## src/rtl/ps2_kb_pkg.sv

```systemverilog
// ps2_kb_pkg: shared types and constants for the PS/2 keyboard mailbox writer.
//   rx_state_t  - PS/2 frame receiver states
//   wr_state_t  - mailbox writer states
//   make_event  - packs a decoded key into the mailbox event word
package ps2_kb_pkg;

  typedef enum logic [1:0] {
    RX_IDLE,
    RX_DATA,
    RX_PARITY,
    RX_STOP
  } rx_state_t;

  typedef enum logic {
    W_IDLE,
    W_HOLD
  } wr_state_t;

  localparam logic [7:0] EXT_PREFIX   = 8'hE0;
  localparam logic [7:0] BREAK_PREFIX = 8'hF0;

  localparam int VALID_BIT = 31;
  localparam int EXT_BIT   = 9;
  localparam int BRK_BIT   = 8;

  // The valid bit keeps every event word nonzero, so a zero mailbox
  // always means "consumed".
  function automatic logic [31:0] make_event(input logic ext, input logic brk,
                                             input logic [7:0] code);
    logic [31:0] ev;
    ev            = '0;
    ev[VALID_BIT] = 1'b1;
    ev[EXT_BIT]   = ext;
    ev[BRK_BIT]   = brk;
    ev[7:0]       = code;
    return ev;
  endfunction

endpackage

```

## src/rtl/ps2_event_fifo.sv

```systemverilog
// ps2_event_fifo: small synchronous FIFO for key event words.
//   clk, rst    - clock, synchronous active-high reset (empties the FIFO)
//   push, din   - write request and data; ignored when full unless popping
//   pop         - read request; head advances, ignored when empty
//   head        - oldest entry
//   full, empty - occupancy flags
module ps2_event_fifo
  import ps2_kb_pkg::*;
#(
  parameter int DEPTH = 4,
  parameter int W     = 32
) (
  input  logic         clk,
  input  logic         rst,
  input  logic         push,
  input  logic [W-1:0] din,
  input  logic         pop,
  output logic [W-1:0] head,
  output logic         full,
  output logic         empty
);

  localparam int AW = $clog2(DEPTH);

  logic [W-1:0]  mem_q [DEPTH];
  logic [W-1:0]  mem_d [DEPTH];
  logic [AW-1:0] wr_ptr_q, wr_ptr_d;
  logic [AW-1:0] rd_ptr_q, rd_ptr_d;
  logic [AW:0]   count_q, count_d;
  logic          do_push, do_pop;

  assign full  = (count_q == (AW+1)'(DEPTH));
  assign empty = (count_q == '0);
  assign head  = mem_q[rd_ptr_q];

  always_comb begin
    do_pop   = pop && !empty;
    // A pop in the same cycle frees the slot, so a full FIFO still accepts.
    do_push  = push && (!full || do_pop);
    mem_d    = mem_q;
    wr_ptr_d = wr_ptr_q;
    rd_ptr_d = rd_ptr_q;
    if (do_push) begin
      mem_d[wr_ptr_q] = din;
      wr_ptr_d        = wr_ptr_q + AW'(1);
    end
    if (do_pop) begin
      rd_ptr_d = rd_ptr_q + AW'(1);
    end
    count_d = count_q + (AW+1)'(do_push) - (AW+1)'(do_pop);
  end

  always_ff @(posedge clk) begin
    if (rst) begin
      for (int i = 0; i < DEPTH; i++) mem_q[i] <= '0;
      wr_ptr_q <= '0;
      rd_ptr_q <= '0;
      count_q  <= '0;
    end else begin
      mem_q    <= mem_d;
      wr_ptr_q <= wr_ptr_d;
      rd_ptr_q <= rd_ptr_d;
      count_q  <= count_d;
    end
  end

endmodule

```

## src/rtl/ps2_kb_writer.sv

```systemverilog
// ps2_kb_writer: receives PS/2 keyboard frames, decodes scan codes (E0/F0
// prefixes), buffers key events and writes each into a mailbox word once the
// CPU has cleared it.
//   clk, rst          - system clock, synchronous active-high reset
//   ps2_clk, ps2_data - raw asynchronous PS/2 lines
//   code_key          - mailbox readback (combinational read of addr_kb)
//   we_kb/addr_kb/data_kb - mailbox write port
//   frame_err         - one-cycle pulse on parity/stop/timeout error
//   overflow          - one-cycle pulse when an event is dropped (FIFO full)
// Build option: PS2_BREAK_FILTER_EN - bytes after an F0 prefix produce no event.
//
// Receiver states:
//   RX_IDLE   | waiting for start bit (data low on falling edge)
//   RX_DATA   | shifting in 8 data bits, LSB first
//   RX_PARITY | capturing the parity bit
//   RX_STOP   | checking odd parity and stop bit
// Writer states:
//   W_IDLE    | waiting for an event and an empty (zero) mailbox
//   W_HOLD    | write in flight; lets it appear on code_key before re-checking
module ps2_kb_writer
  import ps2_kb_pkg::*;
#(
  parameter logic [31:0] KB_ADDR        = 32'h0000_00F0,
  parameter int          TIMEOUT_CYCLES = 50000,
  parameter int          FIFO_DEPTH     = 4
) (
  input  logic        clk,
  input  logic        rst,
  input  logic        ps2_clk,
  input  logic        ps2_data,
  input  logic [31:0] code_key,
  output logic        we_kb,
  output logic [31:0] addr_kb,
  output logic [31:0] data_kb,
  output logic        frame_err,
  output logic        overflow
);

  localparam int TW = $clog2(TIMEOUT_CYCLES + 1);

  logic [1:0]  pclk_sync_q, pclk_sync_d;
  logic [1:0]  pdat_sync_q, pdat_sync_d;
  logic        pclk_prev_q, pclk_prev_d;
  rx_state_t   rx_q, rx_d;
  logic [2:0]  bit_cnt_q, bit_cnt_d;
  logic [7:0]  shreg_q, shreg_d;
  logic        parity_q, parity_d;
  logic [TW-1:0] to_cnt_q, to_cnt_d;
  logic        frame_err_q, frame_err_d;
  logic        ext_q, ext_d;
  logic        brk_q, brk_d;
  logic        overflow_q, overflow_d;
  wr_state_t   wr_q, wr_d;
  logic        we_q, we_d;
  logic [31:0] data_q, data_d;

  logic        fall, bit_in, byte_ok, push, pop, fifo_full, fifo_empty;
  logic [31:0] fifo_head;

  assign fall   = pclk_prev_q && !pclk_sync_q[1];
  assign bit_in = pdat_sync_q[1];

  // Receiver, timeout and synchronizers
  always_comb begin
    pclk_sync_d = {pclk_sync_q[0], ps2_clk};
    pdat_sync_d = {pdat_sync_q[0], ps2_data};
    pclk_prev_d = pclk_sync_q[1];
    rx_d        = rx_q;
    bit_cnt_d   = bit_cnt_q;
    shreg_d     = shreg_q;
    parity_d    = parity_q;
    frame_err_d = 1'b0;
    byte_ok     = 1'b0;

    if (fall)                to_cnt_d = TW'(TIMEOUT_CYCLES);
    else if (to_cnt_q != '0) to_cnt_d = to_cnt_q - TW'(1);
    else                     to_cnt_d = to_cnt_q;

    case (rx_q)
      RX_IDLE: if (fall && !bit_in) begin
        rx_d      = RX_DATA;
        bit_cnt_d = '0;
      end
      RX_DATA: if (fall) begin
        shreg_d   = {bit_in, shreg_q[7:1]};
        bit_cnt_d = bit_cnt_q + 3'd1;
        if (bit_cnt_q == 3'd7) rx_d = RX_PARITY;
      end
      RX_PARITY: if (fall) begin
        parity_d = bit_in;
        rx_d     = RX_STOP;
      end
      RX_STOP: if (fall) begin
        rx_d = RX_IDLE;
        if ((^{shreg_q, parity_q}) && bit_in) byte_ok     = 1'b1;
        else                                  frame_err_d = 1'b1;
      end
      default: rx_d = RX_IDLE;
    endcase

    if (rx_q != RX_IDLE && !fall && to_cnt_q == '0) begin
      rx_d        = RX_IDLE;
      frame_err_d = 1'b1;
    end
  end

  // Prefix decode and event push
  always_comb begin
    ext_d      = ext_q;
    brk_d      = brk_q;
    push       = 1'b0;
    if (byte_ok) begin
      if (shreg_q == EXT_PREFIX) begin
        ext_d = 1'b1;
      end else if (shreg_q == BREAK_PREFIX) begin
        brk_d = 1'b1;
      end else begin
        ext_d = 1'b0;
        brk_d = 1'b0;
`ifdef PS2_BREAK_FILTER_EN
        push  = !brk_q;
`else
        push  = 1'b1;
`endif
      end
    end
    overflow_d = push && fifo_full && !pop;
  end

  // Mailbox writer
  always_comb begin
    wr_d   = wr_q;
    we_d   = 1'b0;
    data_d = data_q;
    pop    = 1'b0;
    case (wr_q)
      W_IDLE: if (!fifo_empty && code_key == '0) begin
        we_d   = 1'b1;
        data_d = fifo_head;
        pop    = 1'b1;
        wr_d   = W_HOLD;
      end
      W_HOLD:  wr_d = W_IDLE;
      default: wr_d = W_IDLE;
    endcase
  end

  ps2_event_fifo #(.DEPTH(FIFO_DEPTH), .W(32)) u_fifo (
    .clk   (clk),
    .rst   (rst),
    .push  (push),
    .din   (make_event(ext_q, brk_q, shreg_q)),
    .pop   (pop),
    .head  (fifo_head),
    .full  (fifo_full),
    .empty (fifo_empty)
  );

  always_ff @(posedge clk) begin
    if (rst) begin
      pclk_sync_q <= 2'b11;
      pdat_sync_q <= 2'b11;
      pclk_prev_q <= 1'b1;
      rx_q        <= RX_IDLE;
      bit_cnt_q   <= '0;
      shreg_q     <= '0;
      parity_q    <= 1'b0;
      to_cnt_q    <= TW'(TIMEOUT_CYCLES);
      frame_err_q <= 1'b0;
      ext_q       <= 1'b0;
      brk_q       <= 1'b0;
      overflow_q  <= 1'b0;
      wr_q        <= W_IDLE;
      we_q        <= 1'b0;
      data_q      <= '0;
    end else begin
      pclk_sync_q <= pclk_sync_d;
      pdat_sync_q <= pdat_sync_d;
      pclk_prev_q <= pclk_prev_d;
      rx_q        <= rx_d;
      bit_cnt_q   <= bit_cnt_d;
      shreg_q     <= shreg_d;
      parity_q    <= parity_d;
      to_cnt_q    <= to_cnt_d;
      frame_err_q <= frame_err_d;
      ext_q       <= ext_d;
      brk_q       <= brk_d;
      overflow_q  <= overflow_d;
      wr_q        <= wr_d;
      we_q        <= we_d;
      data_q      <= data_d;
    end
  end

  assign we_kb     = we_q;
  assign addr_kb   = KB_ADDR;
  assign data_kb   = data_q;
  assign frame_err = frame_err_q;
  assign overflow  = overflow_q;

endmodule

```

## config.mk

```make
export PLATFORM = ihp-sg13g2
export DESIGN_NAME = ps2_kb_writer
export DESIGN_NICKNAME = d
export VERILOG_FILES = /design/src/rtl/ps2_kb_pkg.sv /design/src/rtl/ps2_event_fifo.sv /design/src/rtl/ps2_kb_writer.sv
export SDC_FILE = /design/constraint.sdc
export NUM_CORES = 1
export LEC_CHECK = 0
export BUFFER_PORTS_ARGS = -buffer_cell sg13g2_buf_4
export CAP_MARGIN = 20
export CORE_MARGIN = 30
export CORE_UTILIZATION = 45
export DETAILED_ROUTE_END_ITERATION = 10
export PLACE_DENSITY = 0.65
export SLEW_MARGIN = 20
export SYNTH_ARGS = -nofsm -noshare
export SYNTH_HDL_FRONTEND = slang
export SYNTH_SLANG_ARGS = --single-unit
```

## constraint.sdc

```tcl
create_clock -name clk -period 1.75 [get_ports clk]
set_input_delay 0.2625 -clock clk [delete_from_list [all_inputs] [get_ports clk]]
set_output_delay 0.2625 -clock clk [all_outputs]
set_load 0.02 [all_outputs]
```

==> metrics.log, run 1 <==
INFO  metric clockPowerShare = 0.379
INFO  metric share_comb_of_total_power = 0.039
INFO  metric layout-area-overhead-vs-synth = 20.1%
INFO  metric global_route_wire_length_before_repair = 30200 um
INFO  metric die_y = 211 um
INFO  metric netlist.area_leader.share = 0.487
INFO  metric netlist_area = 10300 um^2
INFO  metric clk_transition_reported_paths = 30 ps
INFO  metric design_area = 12300 um^2
INFO  metric power.internal = 4620 uW
INFO  metric crit_path_start_kind = flop
INFO  metric max-vdd-ir-drop = 0.0266 V
INFO  metric syn-mean-instance-area = 16.9 um^2
INFO  metric yosys-top-cells-area = dfrbpq_1 (49%), a21oi_1 (6.6%), buf_1 (5.2%)
INFO  metric drc = 0
INFO  metric fmax = 617 MHz
INFO  metric synthesis.instances = 606
INFO  metric ratio_of_cells_with_drive_above_1_in_the_final_layout = 0.119
INFO  metric synth_sequential_area_ratio = 0.487
INFO  metric finalCriticalPeriod = 1620 ps
INFO  metric synthesis.yosys.warnings = 1
INFO  metric power_per_cell_area = 443 nW/um^2
INFO  metric ioPinCount = 103
INFO  metric tritoncts = built
INFO  metric antenna_cells_inserted = 0
INFO  metric worst_pin_slew = 390 ps
INFO  metric final.setup_skew = 5.01 ps
INFO  metric core-area = 22200 um^2
INFO  metric number_of_antenna_violations_at_the_first_check_in_global_routing = 0
INFO  metric num-fill-cells = 1191
INFO  metric report.final.hold_viol_count = 0
INFO  metric antenna_left = 0
INFO  metric cts.path.max_buffers = 2
INFO  metric first_iter_violations = 248
INFO  metric grt_setup_unrepaired = false
INFO  metric worst_slew_margin_rel = 0.844
INFO  metric hold_ws = 132 ps
INFO  metric clkLatencyLatePin = 300 ps
INFO  metric cap_viol_max_count = 0
INFO  metric finalSetupViolCount = 0
INFO  metric multi_input_logic_area = 4050 um^2
INFO  metric postPlaceCellArea = 11500 um^2
INFO  metric gr-usage-all-layers = 0.0588
INFO  metric fanout_violations = 1
INFO  metric power.static_leakage = 0.687 uW
INFO  metric fin_worst_setup_slack = 128 ps
INFO  metric dpl.hpwl = 15700 um
INFO  metric holdBufCountCts = 0
INFO  metric peak_fanout_along_the_critical_path = 8
INFO  metric routed_wl = 19600 um
INFO  metric result_of_the_run = complete, but fails checks
INFO  metric setup.worst_path.class = reg -> reg
INFO  metric fp.dieW = 211 um
INFO  metric yosys.cell_count.top_type = dfrbpq_1
INFO  metric io_buf_count = 49
INFO  metric grt_max_degree = 17
INFO  metric number_of_global_route_vias_before_repair = 4526
INFO  metric ys_seq_elements = 102
INFO  metric timing.critical_path.arrival = 1780 ps
INFO  metric timing.hold.worst.class = in -> reg
INFO  metric fp-row-count = 39
INFO  metric preCtsSetupSlack = -0.115 ps
INFO  metric synth_flop_cell = dfrbpq_1
INFO  metric synth_common_cells = dfrbpq_1 (102), a21oi_1 (75), buf_1 (73)
INFO  metric postLayoutCoreUtil = 0.555
INFO  metric design_power_total = 5460 uW
INFO  metric ctsHtreeMaxLevel = 4
INFO  metric critPathRequiredTime = 1910 ps
INFO  metric inserted_clock_buffers = 17
INFO  metric register_area = 5000 um^2
INFO  metric ctsRootBufferMaster = buf_8
INFO  metric endpoint_kind = flop
INFO  metric viasPerCell = 5.55
INFO  metric place_congestion = 0.575
INFO  metric die_area = 44500 um^2
INFO  metric tritoncts_num_sinks = 102
INFO  metric violations_in_the_final_reports = fanout limit
INFO  metric post_synth_num_cell_types = 36
INFO  metric num_tap_cells = 0
INFO  metric final_net_count = 825
INFO  metric drt_first_pass_iters = 4
INFO  metric vias = 4424
INFO  metric switching_power = 837 uW
INFO  metric floorplan.initialDensity = 0.462
INFO  metric tcrit_tclk_final = 0.927
INFO  metric grt-ovfl-total = 0
INFO  metric synth_top_cell_by_area = dfrbpq_1
INFO  metric power.share.sequential = 0.583
INFO  metric post_dr_wirelength_cell = 24.6 um
INFO  metric switching_share = 0.153
INFO  metric timing_max_transition_violations_final = 0
routing by layer:
metal   vias to the layer above  track usage  wire length [um]  share of wire
Metal5                        -            0                12        0.00061
Metal4                        2            0               595          0.030
Metal3                      102       0.0947              8670           0.44
Metal2                     1952        0.146             10300           0.53
Metal1                     2368            -                 -              -
path summary, 6_finish.rpt:
path	cells after the start	end	slack, ps	startpoint
min reg2reg	1	pdat_sync_q[1]	280	pdat_sync_q[0]
max reg2reg	10	u_fifo.mem_q[39]	130	shreg_q[2]
max	10	u_fifo.mem_q[39]	130	shreg_q[2]
min	2	bit_cnt_q[1]	130	rst
through the flow:
step                TNS, ps  std cells
floorplan                 0        759
global placement          0        768
detailed placement   -0.115        769
CTS                       0        796
global route              0        797
finish                    0        797
cell type report:
cell class | instances | share of cell area
inverters | 10 | 0.00456
flip-flops and latches | 102 | 0.406
multi-input cells | 384 | 0.329
clock inverters | 10 | 0.00442
tie cells | 155 | 0.0913
clock buffers | 17 | 0.0608
repair buffers | 119 | 0.104
power by group through the flow:
stage | sequential [uW] | combinational, uW | clock, uW
final | 3180 | 211 | 2070
after CTS | 3180 | 195 | 2110
after global placement | 3210 | 190 | 0
after floorplan | 3200 | 158 | 0
after detailed placement | 3210 | 194 | 0
after global routing | 3180 | 234 | 2200
state kept, by name (all words and copies together) (netlist names), 2 cells and up:
signal,cells
bit_cnt_q,3
data_kb,11
u_fifo.rd_ptr_q,2
to_cnt_q,16
u_fifo.wr_ptr_q,2
u_fifo.mem_q,44
shreg_q,8
pdat_sync_q,2
u_fifo.count_q,3
rx_q,2
pclk_sync_q,2
critical path, cell delays in order (launching register included):
cell and delay [ps]:
dfrbpq_2 240, xor2_1 160, buf_1 110, xnor2_1 100
and4_1 180, mux2_1 130, buf_4 130, buf_2 90
buf_2 130, nand3_1 110, a21oi_1 110
cell usage in the layout, fill, tap and decap left out, types with 4 or more instances in the layout:
| cell | n |
|---|---|
| a21o_1 | 5 |
| buf_1 | 56 |
| nand3_1 | 46 |
| tiehi | 106 |
| or2_1 | 6 |
| o21ai_1 | 51 |
| buf_16 | 16 |
| buf_4 | 54 |
| xor2_1 | 4 |
| nand2_1 | 55 |
| a21oi_1 | 75 |
| dfrbpq_1 | 100 |
| nor3_1 | 17 |
| inv_1 | 19 |
| mux2_1 | 8 |
| buf_2 | 8 |
| nor2_1 | 30 |
| nand2b_1 | 8 |
| tielo | 49 |
| nor4_1 | 7 |
| nor2b_1 | 7 |
| nor4_2 | 6 |
| a21oi_2 | 4 |
| mux4_1 | 11 |
| xnor2_1 | 14 |
| nand4_1 | 7 |
logic make-up (layout without fill, tap and decap cells):
family / after synthesis / count (layout) / share of synthesized area
xor+xnor: 18 / 18 / 0.0255
buf+inv: 118 / 156 / 0.117
other cells: 2 / 155 / 0.00141
compound gates: 141 / 141 / 0.131
mux: 19 / 19 / 0.0550
flops: 102 / 102 / 0.487
simple gates: 206 / 206 / 0.184
what timing repair did:
action                                  4_1_cts  5_1_grt
cloned                                        0        0
setup buffers                                 0        1
endpoints found under the setup margin        2       13
pin swaps                                     1        1
gates resized for setup                       1        2
No activity file was read; power rests on OpenSTA's default activity.
==> run 2, diff against run 1 <==
--- a/config.mk
+++ b/config.mk
@@ -8,9 +8,9 @@
 export BUFFER_PORTS_ARGS = -buffer_cell sg13g2_buf_4
 export CAP_MARGIN = 20
 export CORE_MARGIN = 30
-export CORE_UTILIZATION = 45
+export CORE_UTILIZATION = 57
 export DETAILED_ROUTE_END_ITERATION = 10
-export PLACE_DENSITY = 0.65
+export PLACE_DENSITY = 0.8
 export SLEW_MARGIN = 20
 export SYNTH_ARGS = -nofsm -noshare
 export SYNTH_HDL_FRONTEND = slang
==> run 2 against run 1 <==
  * Global-route usage rose by 1.1 points
  * The run still ends with fanout limit unresolved
  * Core utilization rose by 12 points
  * Power fell by 15%
  * Highest routed layer is now Metal4
  * Critical endpoint is now u_fifo.mem_q[3]
  * Sequential power barely moved
  * Largest cell class unchanged
==> metrics.log, run 2 (synthesized netlist as in run 1, its figures left out) <==
INFO  metric result_of_the_run = complete, but fails checks
INFO  metric violations_in_the_final_reports = fanout limit
INFO  metric critPathRequiredTime = 1960 ps (+50 ps)
INFO  metric antenna_left = 0 (unchanged)
INFO  metric ctsRootBufferMaster = buf_4
INFO  metric dpl.hpwl = 15500 um (-1.5%)
INFO  metric reg2regPathDepth = 8 (-2)
INFO  metric max-vdd-ir-drop = 0.00514 V (-81%)
INFO  metric floorplan.initialDensity = 0.579 (+0.117)
INFO  metric final.setup_skew = 5.75 ps (+0.742 ps)
INFO  metric fin_setup_tns = 0 ps (unchanged)
INFO  metric vias = 4436 (+0.27%)
INFO  metric report.final.hold_viol_count = 0 (unchanged)
INFO  metric antenna_cells_inserted = 0 (unchanged)
INFO  metric cts.path.max_buffers = 2 (unchanged)
INFO  metric preCtsSetupSlack = 55.2 ps (+55.4 ps)
INFO  metric critical_path.cell_chain = xnor2_1, xnor2_1, xnor2_1, mux2_1, buf_1, buf_2, o21ai_1, a21oi_1
INFO  metric final_net_count = 817 (-0.97%)
INFO  metric design_area = 11900 um^2 (-3.6%)
INFO  metric drc = 0 (unchanged)
INFO  metric most-common-layout-cells = tiehi (106), dfrbpq_1 (99), a21oi_1 (75), nand2_1 (55)
INFO  metric die_area = 37700 um^2 (-15%)
INFO  metric first_iter_violations = 251 (+1.2%)
INFO  metric critPathMostFrequentCell = xnor2_1
INFO  metric clk_transition_reported_paths = 40 ps (about the same)
INFO  metric grt_max_degree = 17 (unchanged)
INFO  metric power.static_leakage = 0.426 uW (-38%)
INFO  metric ioPinCount = 103 (unchanged)
INFO  metric crit_path_start_kind = flop
INFO  metric finalSetupViolCount = 0 (unchanged)
INFO  metric tritoncts = built
INFO  metric ctsHtreeMaxLevel = 4 (unchanged)
INFO  metric fanout_violations = 1 (unchanged)
INFO  metric postLayoutCoreUtil = 0.670 (+0.116)
INFO  metric grt-ovfl-total = 0 (unchanged)
INFO  metric worst_slew_margin_rel = 0.846 (+0.00175)
INFO  metric critical_path_buf_inv_count = 2 (-2)
INFO  metric timing.hold.worst.class = in -> reg
INFO  metric power_per_cell_area = 392 nW/um^2 (-11%)
INFO  metric timing.critical_path.arrival = 1850 ps (+70 ps)
INFO  metric mostFrequentLayoutCell = tiehi
INFO  metric io_buf_count = 49 (unchanged)
INFO  metric reg2reg_slack = 110 ps (-20 ps)
INFO  metric core-area = 17700 um^2 (-20%)
INFO  metric clkLatencyLatePin = 330 ps (+30 ps)
INFO  metric worst_reg2reg_startpoint = shreg_q[0]
INFO  metric worst_pin_slew = 386 ps (-4.38 ps)
INFO  metric tcrit_tclk_final = 0.937 (+0.0106)
INFO  metric number_of_antenna_violations_at_the_first_check_in_global_routing = 0 (unchanged)
INFO  metric fp.dieW = 194 um (-8.0%)
INFO  metric placed_cells = 762 (-0.91%)
INFO  metric register_name_with_the_most_flops = u_fifo.mem_q
INFO  metric r2r_end = u_fifo.mem_q[3]
INFO  metric drt_first_pass_iters = 4 (unchanged)
INFO  metric holdBufCountCts = 0 (unchanged)
INFO  metric setup.worst_path.class = reg -> reg
INFO  metric global_route_wire_length_before_repair = 29900 um (-1.2%)
INFO  metric fin_worst_setup_slack = 109 ps (-18.6 ps)
INFO  metric timing_max_transition_violations_final = 0 (unchanged)
INFO  metric num_tap_cells = 0 (unchanged)
INFO  metric peak_fanout_along_the_critical_path = 8 (unchanged)
INFO  metric cap_viol_max_count = 0 (unchanged)
INFO  metric largest_reg_flops = 44 (unchanged)
INFO  metric grt_setup_unrepaired = false
INFO  metric min_from = ps2_data
INFO  metric viasPerCell = 5.62 (+1.3%)
INFO  metric endpoint_of_the_worst_hold_timing_path = pdat_sync_q[0]
INFO  metric slowest_delay = 270 ps (+30 ps)
INFO  metric fmax = 610 MHz (-1.1%)
INFO  metric number_of_global_route_vias_before_repair = 4547 (+0.46%)
INFO  metric die_y = 194 um (-8.0%)
INFO  metric inserted_clock_buffers = 17 (unchanged)
INFO  metric hold_path_depth = 2 (unchanged)
INFO  metric finalCriticalPeriod = 1640 ps (+18.6 ps)
INFO  metric postPlaceCellArea = 11400 um^2 (-0.77%)
INFO  metric tritoncts_num_sinks = 102 (unchanged)
INFO  metric fin_cells = 789 (-1.0%)
INFO  metric ratio_of_cells_with_drive_above_1_in_the_final_layout = 0.123 (+0.00374)
INFO  metric routed_wl = 19200 um (-2.0%)
INFO  metric postCtsSetupRepairBufs = 0 (unchanged)
INFO  metric place_congestion = 0.576 (+0.12%)
INFO  metric fp-row-count = 35 (-10%)
INFO  metric critical-path-slowest-cell = dfrbpq_1
INFO  metric layout-area-overhead-vs-synth = 15.7%
INFO  metric endpoint_kind = flop
INFO  metric critical_path.top_delay_family = XOR/XNOR gates
INFO  metric post_dr_wirelength_cell = 24.3 um (-0.96%)
INFO  metric gr-usage-all-layers = 0.0695 (+0.0106)
run 2: layout make-up:
class,instances,area [um^2]
clock inverter,10,54.4
fill,843,5840
tie,155,1120
timing repair buffer,111,1190
clock buffer,17,392
sequential,102,5000
inverter,10,56.2
multi-input combinational,384,4050
run 2: how the worst max path moves through the flow:
stage                       from                to  cells past startpoint
global route          shreg_q[0]  u_fifo.mem_q[64]                      8
CTS                   shreg_q[2]   u_fifo.mem_q[1]                      8
floorplan           code_key[24]  u_fifo.mem_q[64]                      9
global placement      shreg_q[3]  u_fifo.mem_q[64]                      8
detailed placement    shreg_q[2]   u_fifo.mem_q[1]                      8
finish                shreg_q[0]   u_fifo.mem_q[3]                      8
run 2: where the power goes:
| part | internal [uW] | total, uW | switching (uW) |
|---|---|---|---|
| logic | 70.4 | 209 | 139 |
| registers | 3160 | 3170 | 16.6 |
| clock network | 707 | 1270 | 567 |
run 2: routing by layer:
metal / part of all wire / vias to the layer above / routed length [um] / track usage
Metal4: 0.031 / 0 / 589 / 0
Metal2: 0.52 / 1996 / 9980 / 0.175
Metal5: 0 / - / 0 / 0
Metal3: 0.45 / 105 / 8620 / 0.110
Metal1: - / 2335 / - / -
run 2: repair_timing:
| item | 4_1_cts | 5_1_grt |
|---|---|---|
| setup endpoints to repair | 0 | 23 |
| resized for setup | 0 | 6 |
| endpoints found under the hold margin | 0 | 0 |
run 2: through the flow:
step	hold slack, ps	power, uW
2_1_floorplan	261	3360
3_3_place_gp	270	3400
3_5_place_dp	277	3400
4_1_cts	92.3	4680
5_1_grt	85.6	4800
6_report	107	4660
==> run 3, diff against run 2 <==
--- a/config.mk
+++ b/config.mk
@@ -5,12 +5,15 @@
 export SDC_FILE = /design/constraint.sdc
 export NUM_CORES = 1
 export LEC_CHECK = 0
+export ABC_CLOCK_PERIOD_IN_PS = 1750
 export BUFFER_PORTS_ARGS = -buffer_cell sg13g2_buf_4
 export CAP_MARGIN = 20
+export CELL_PAD_IN_SITES_DETAIL_PLACEMENT = 1
+export CELL_PAD_IN_SITES_GLOBAL_PLACEMENT = 1
 export CORE_MARGIN = 30
-export CORE_UTILIZATION = 57
+export CORE_UTILIZATION = 46
 export DETAILED_ROUTE_END_ITERATION = 10
-export PLACE_DENSITY = 0.8
+export PLACE_DENSITY = 0.9
 export SLEW_MARGIN = 20
 export SYNTH_ARGS = -nofsm -noshare
 export SYNTH_HDL_FRONTEND = slang
==> run 3 against run 2 <==
  * The flow still finishes with violations (fanout limit)
  * Clock-buffer cell count stayed put
  * Cell area is 3.8% higher
  * Clock power is 65% higher
  * Register-to-register slack worse by 20 ps
  * Global-route usage is 0.16 points higher
  * Die area is 16% higher
  * Sequential cell count stayed put
  * Setup slack worse by 22 ps
  * Critical endpoint is now u_fifo.mem_q[34]
  * Largest cell class unchanged
  * Highest routed layer unchanged
==> metrics.log, run 3 (synthesized netlist as in run 1, its figures left out) <==
INFO  metric die_area = 43800 um^2 (+16%)
INFO  metric timing.critical_path.arrival = 1830 ps (-20 ps)
INFO  metric fp-row-count = 39 (+11%)
INFO  metric result_of_the_run = complete, but fails checks
INFO  metric power.static_leakage = 0.587 uW (+38%)
INFO  metric report.final.hold_viol_count = 0 (unchanged)
INFO  metric global_route_wire_length_before_repair = 35600 um (+19%)
INFO  metric max-vdd-ir-drop = 0.0171 V (+230%)
INFO  metric post_dr_wirelength_cell = 29.4 um (+21%)
INFO  metric io_buf_count = 49 (unchanged)
INFO  metric slowest_delay = 240 ps (-30 ps)
INFO  metric preCtsSetupSlack = -87.1 ps (-142 ps)
INFO  metric ctsHtreeMaxLevel = 4 (unchanged)
INFO  metric number_of_global_route_vias_before_repair = 4936 (+8.6%)
INFO  metric timing.hold.worst.class = in -> reg
INFO  metric viasPerCell = 5.82 (+3.5%)
INFO  metric violations_in_the_final_reports = fanout limit
INFO  metric num-fill-cells = 1463 (+74%)
INFO  metric worst_slew_margin_rel = 0.847 (about the same)
INFO  metric critPathMostFrequentCell = xor2_1
INFO  metric setup.worst_path.class = reg -> reg
INFO  metric mostFrequentLayoutCell = tiehi
INFO  metric tritoncts = built
INFO  metric fin_cells = 795 (+0.76%)
INFO  metric finalCriticalPeriod = 1660 ps (+22.1 ps)
INFO  metric number_of_antenna_violations_at_the_first_check_in_global_routing = 0 (unchanged)
INFO  metric dpl.hpwl = 18200 um (+17%)
INFO  metric worst_pin_slew = 385 ps (-1.24 ps)
INFO  metric finalSetupViolCount = 0 (unchanged)
INFO  metric ioPinCount = 103 (unchanged)
INFO  metric fp.dieW = 209 um (+7.8%)
INFO  metric fin_worst_setup_slack = 87.3 ps (-22.1 ps)
INFO  metric clkLatencyLatePin = 310 ps (-20 ps)
INFO  metric reg2reg_slack = 90 ps (-20 ps)
INFO  metric endpoint_kind = flop
INFO  metric drt_first_pass_iters = 4 (unchanged)
INFO  metric antenna_cells_inserted = 0 (unchanged)
INFO  metric worst_reg2reg_startpoint = shreg_q[2]
INFO  metric crit_path_start_kind = flop
INFO  metric worst-path-stages = 8 (unchanged)
INFO  metric crit_path_end = u_fifo.mem_q[34]
INFO  metric critical-path-slowest-cell = dfrbpq_2
INFO  metric critical_path.cell_chain = xor2_1, xor2_1, and4_1, mux2_2, buf_4, buf_1, nand3_1, a21oi_1
INFO  metric reg2regPathDepth = 8 (unchanged)
INFO  metric final_net_count = 823 (+0.73%)
INFO  metric largest_reg_flops = 44 (unchanged)
INFO  metric cap_viol_max_count = 0 (unchanged)
INFO  metric power_per_cell_area = 446 nW/um^2 (+14%)
INFO  metric critical_path.top_delay_family = XOR/XNOR gates
INFO  metric num_tap_cells = 0 (unchanged)
INFO  metric fanout_violations = 1 (unchanged)
INFO  metric place_congestion = 0.541 (-6.1%)
INFO  metric fmax = 601 MHz (-1.3%)
INFO  metric layout-area-overhead-vs-synth = 20.1%
INFO  metric tritoncts_num_sinks = 102 (unchanged)
INFO  metric worstSetupStartpoint = shreg_q[2]
INFO  metric grt_max_degree = 17 (unchanged)
INFO  metric register_name_with_the_most_flops = u_fifo.mem_q
INFO  metric final.setup_skew = 10.4 ps (+4.61 ps)
INFO  metric grt_setup_unrepaired = false
INFO  metric vias = 4626 (+4.3%)
INFO  metric critPathRequiredTime = 1920 ps (-40 ps)
INFO  metric clk_transition_reported_paths = 30 ps (about the same)
INFO  metric cts.path.max_buffers = 2 (unchanged)
INFO  metric die_y = 209 um (+7.8%)
INFO  metric drc = 0 (unchanged)
INFO  metric first_iter_violations = 254 (+1.2%)
INFO  metric grt-ovfl-total = 0 (unchanged)
INFO  metric core-area = 21900 um^2 (+24%)
INFO  metric critical_path_buf_inv_count = 2 (unchanged)
INFO  metric r2r_end = u_fifo.mem_q[34]
INFO  metric holdBufCountCts = 0 (unchanged)
INFO  metric placed_cells = 765 (+0.39%)
INFO  metric most-common-layout-cells = tiehi (106), dfrbpq_1 (100), a21oi_1 (75), nand2_1 (55)
INFO  metric peak_fanout_along_the_critical_path = 8 (unchanged)
INFO  metric tcrit_tclk_final = 0.950 (+0.0126)
INFO  metric floorplan.initialDensity = 0.468 (-0.111)
INFO  metric ratio_of_cells_with_drive_above_1_in_the_final_layout = 0.123 (+0.000330)
INFO  metric routed_wl = 23400 um (+22%)
INFO  metric inserted_clock_buffers = 17 (unchanged)
INFO  metric ctsRootBufferMaster = buf_8
INFO  metric timing_max_transition_violations_final = 0 (unchanged)
INFO  metric antenna_left = 0 (unchanged)
INFO  metric gr-usage-all-layers = 0.0711 (+0.00158)
-- run 3: changes by cell type in the layout (fill, tap and decap cells not counted), moves of 5 or more --
cell    previous run  this run
buf_1             47        53
buf_16             0        16
buf_2             14         9
buf_8             16         3
-- run 3: timing repair --
item                                    4_1_cts  5_1_grt
gates resized for setup                       2        2
setup buffers                                 3        0
endpoints found under the setup margin       17       23
pin swaps                                     2        2
-- run 3: layout make-up --
class / instances / area, um^2 / share of cell area
clock buffers: 17 / 749 / 0.0608
clock inverters: 10 / 54.4 / 0.00442
inverters: 10 / 56.2 / 0.00456
multi-input cells: 384 / 4060 / 0.329
flip-flops and latches: 102 / 5000 / 0.406
tie cells: 155 / 1120 / 0.0913
repair buffers: 117 / 1280 / 0.104
-- run 3: through the flow --
stage          hold slack [ps]  power [uW]  utilization  cell area (um^2)  setup TNS [ps]
2_1_floorplan              261        3360            -             11400               0
3_3_place_gp               275        3400        0.523             11500               0
3_5_place_dp               277        3410        0.523             11500            -375
4_1_cts                    124        5510        0.562             12300               0
5_1_grt                    111        5650        0.562             12300               0
6_report                   141        5490        0.562             12300               0
-- run 3: where the power goes --
part           internal (uW)  switching, uW
Clock                   1390            709
Sequential              3160           17.5
Combinational           70.7            149
Total                   4620            875
-- run 3: how the worst min path moves through the flow --
stage | start | end | slack [ps] | cells after the start
floorplan | u_fifo.mem_q[95] | u_fifo.mem_q[95] | 260 | 2
global placement | pclk_sync_q[0] | pclk_sync_q[1] | 280 | 1
detailed placement | pclk_sync_q[0] | pclk_sync_q[1] | 280 | 1
CTS | ps2_clk | pclk_sync_q[0] | 120 | 2
global route | ps2_data | pdat_sync_q[0] | 110 | 2
finish | ps2_data | pdat_sync_q[0] | 140 | 2
-- run 3: metal layers --
metal	track usage	vias up	routed length [um]
Metal2	0.193	2164	13600
Metal4	0.000591	0	555
Metal5	0	-	0
Metal1	-	2356	-
Metal3	0.101	106	9200
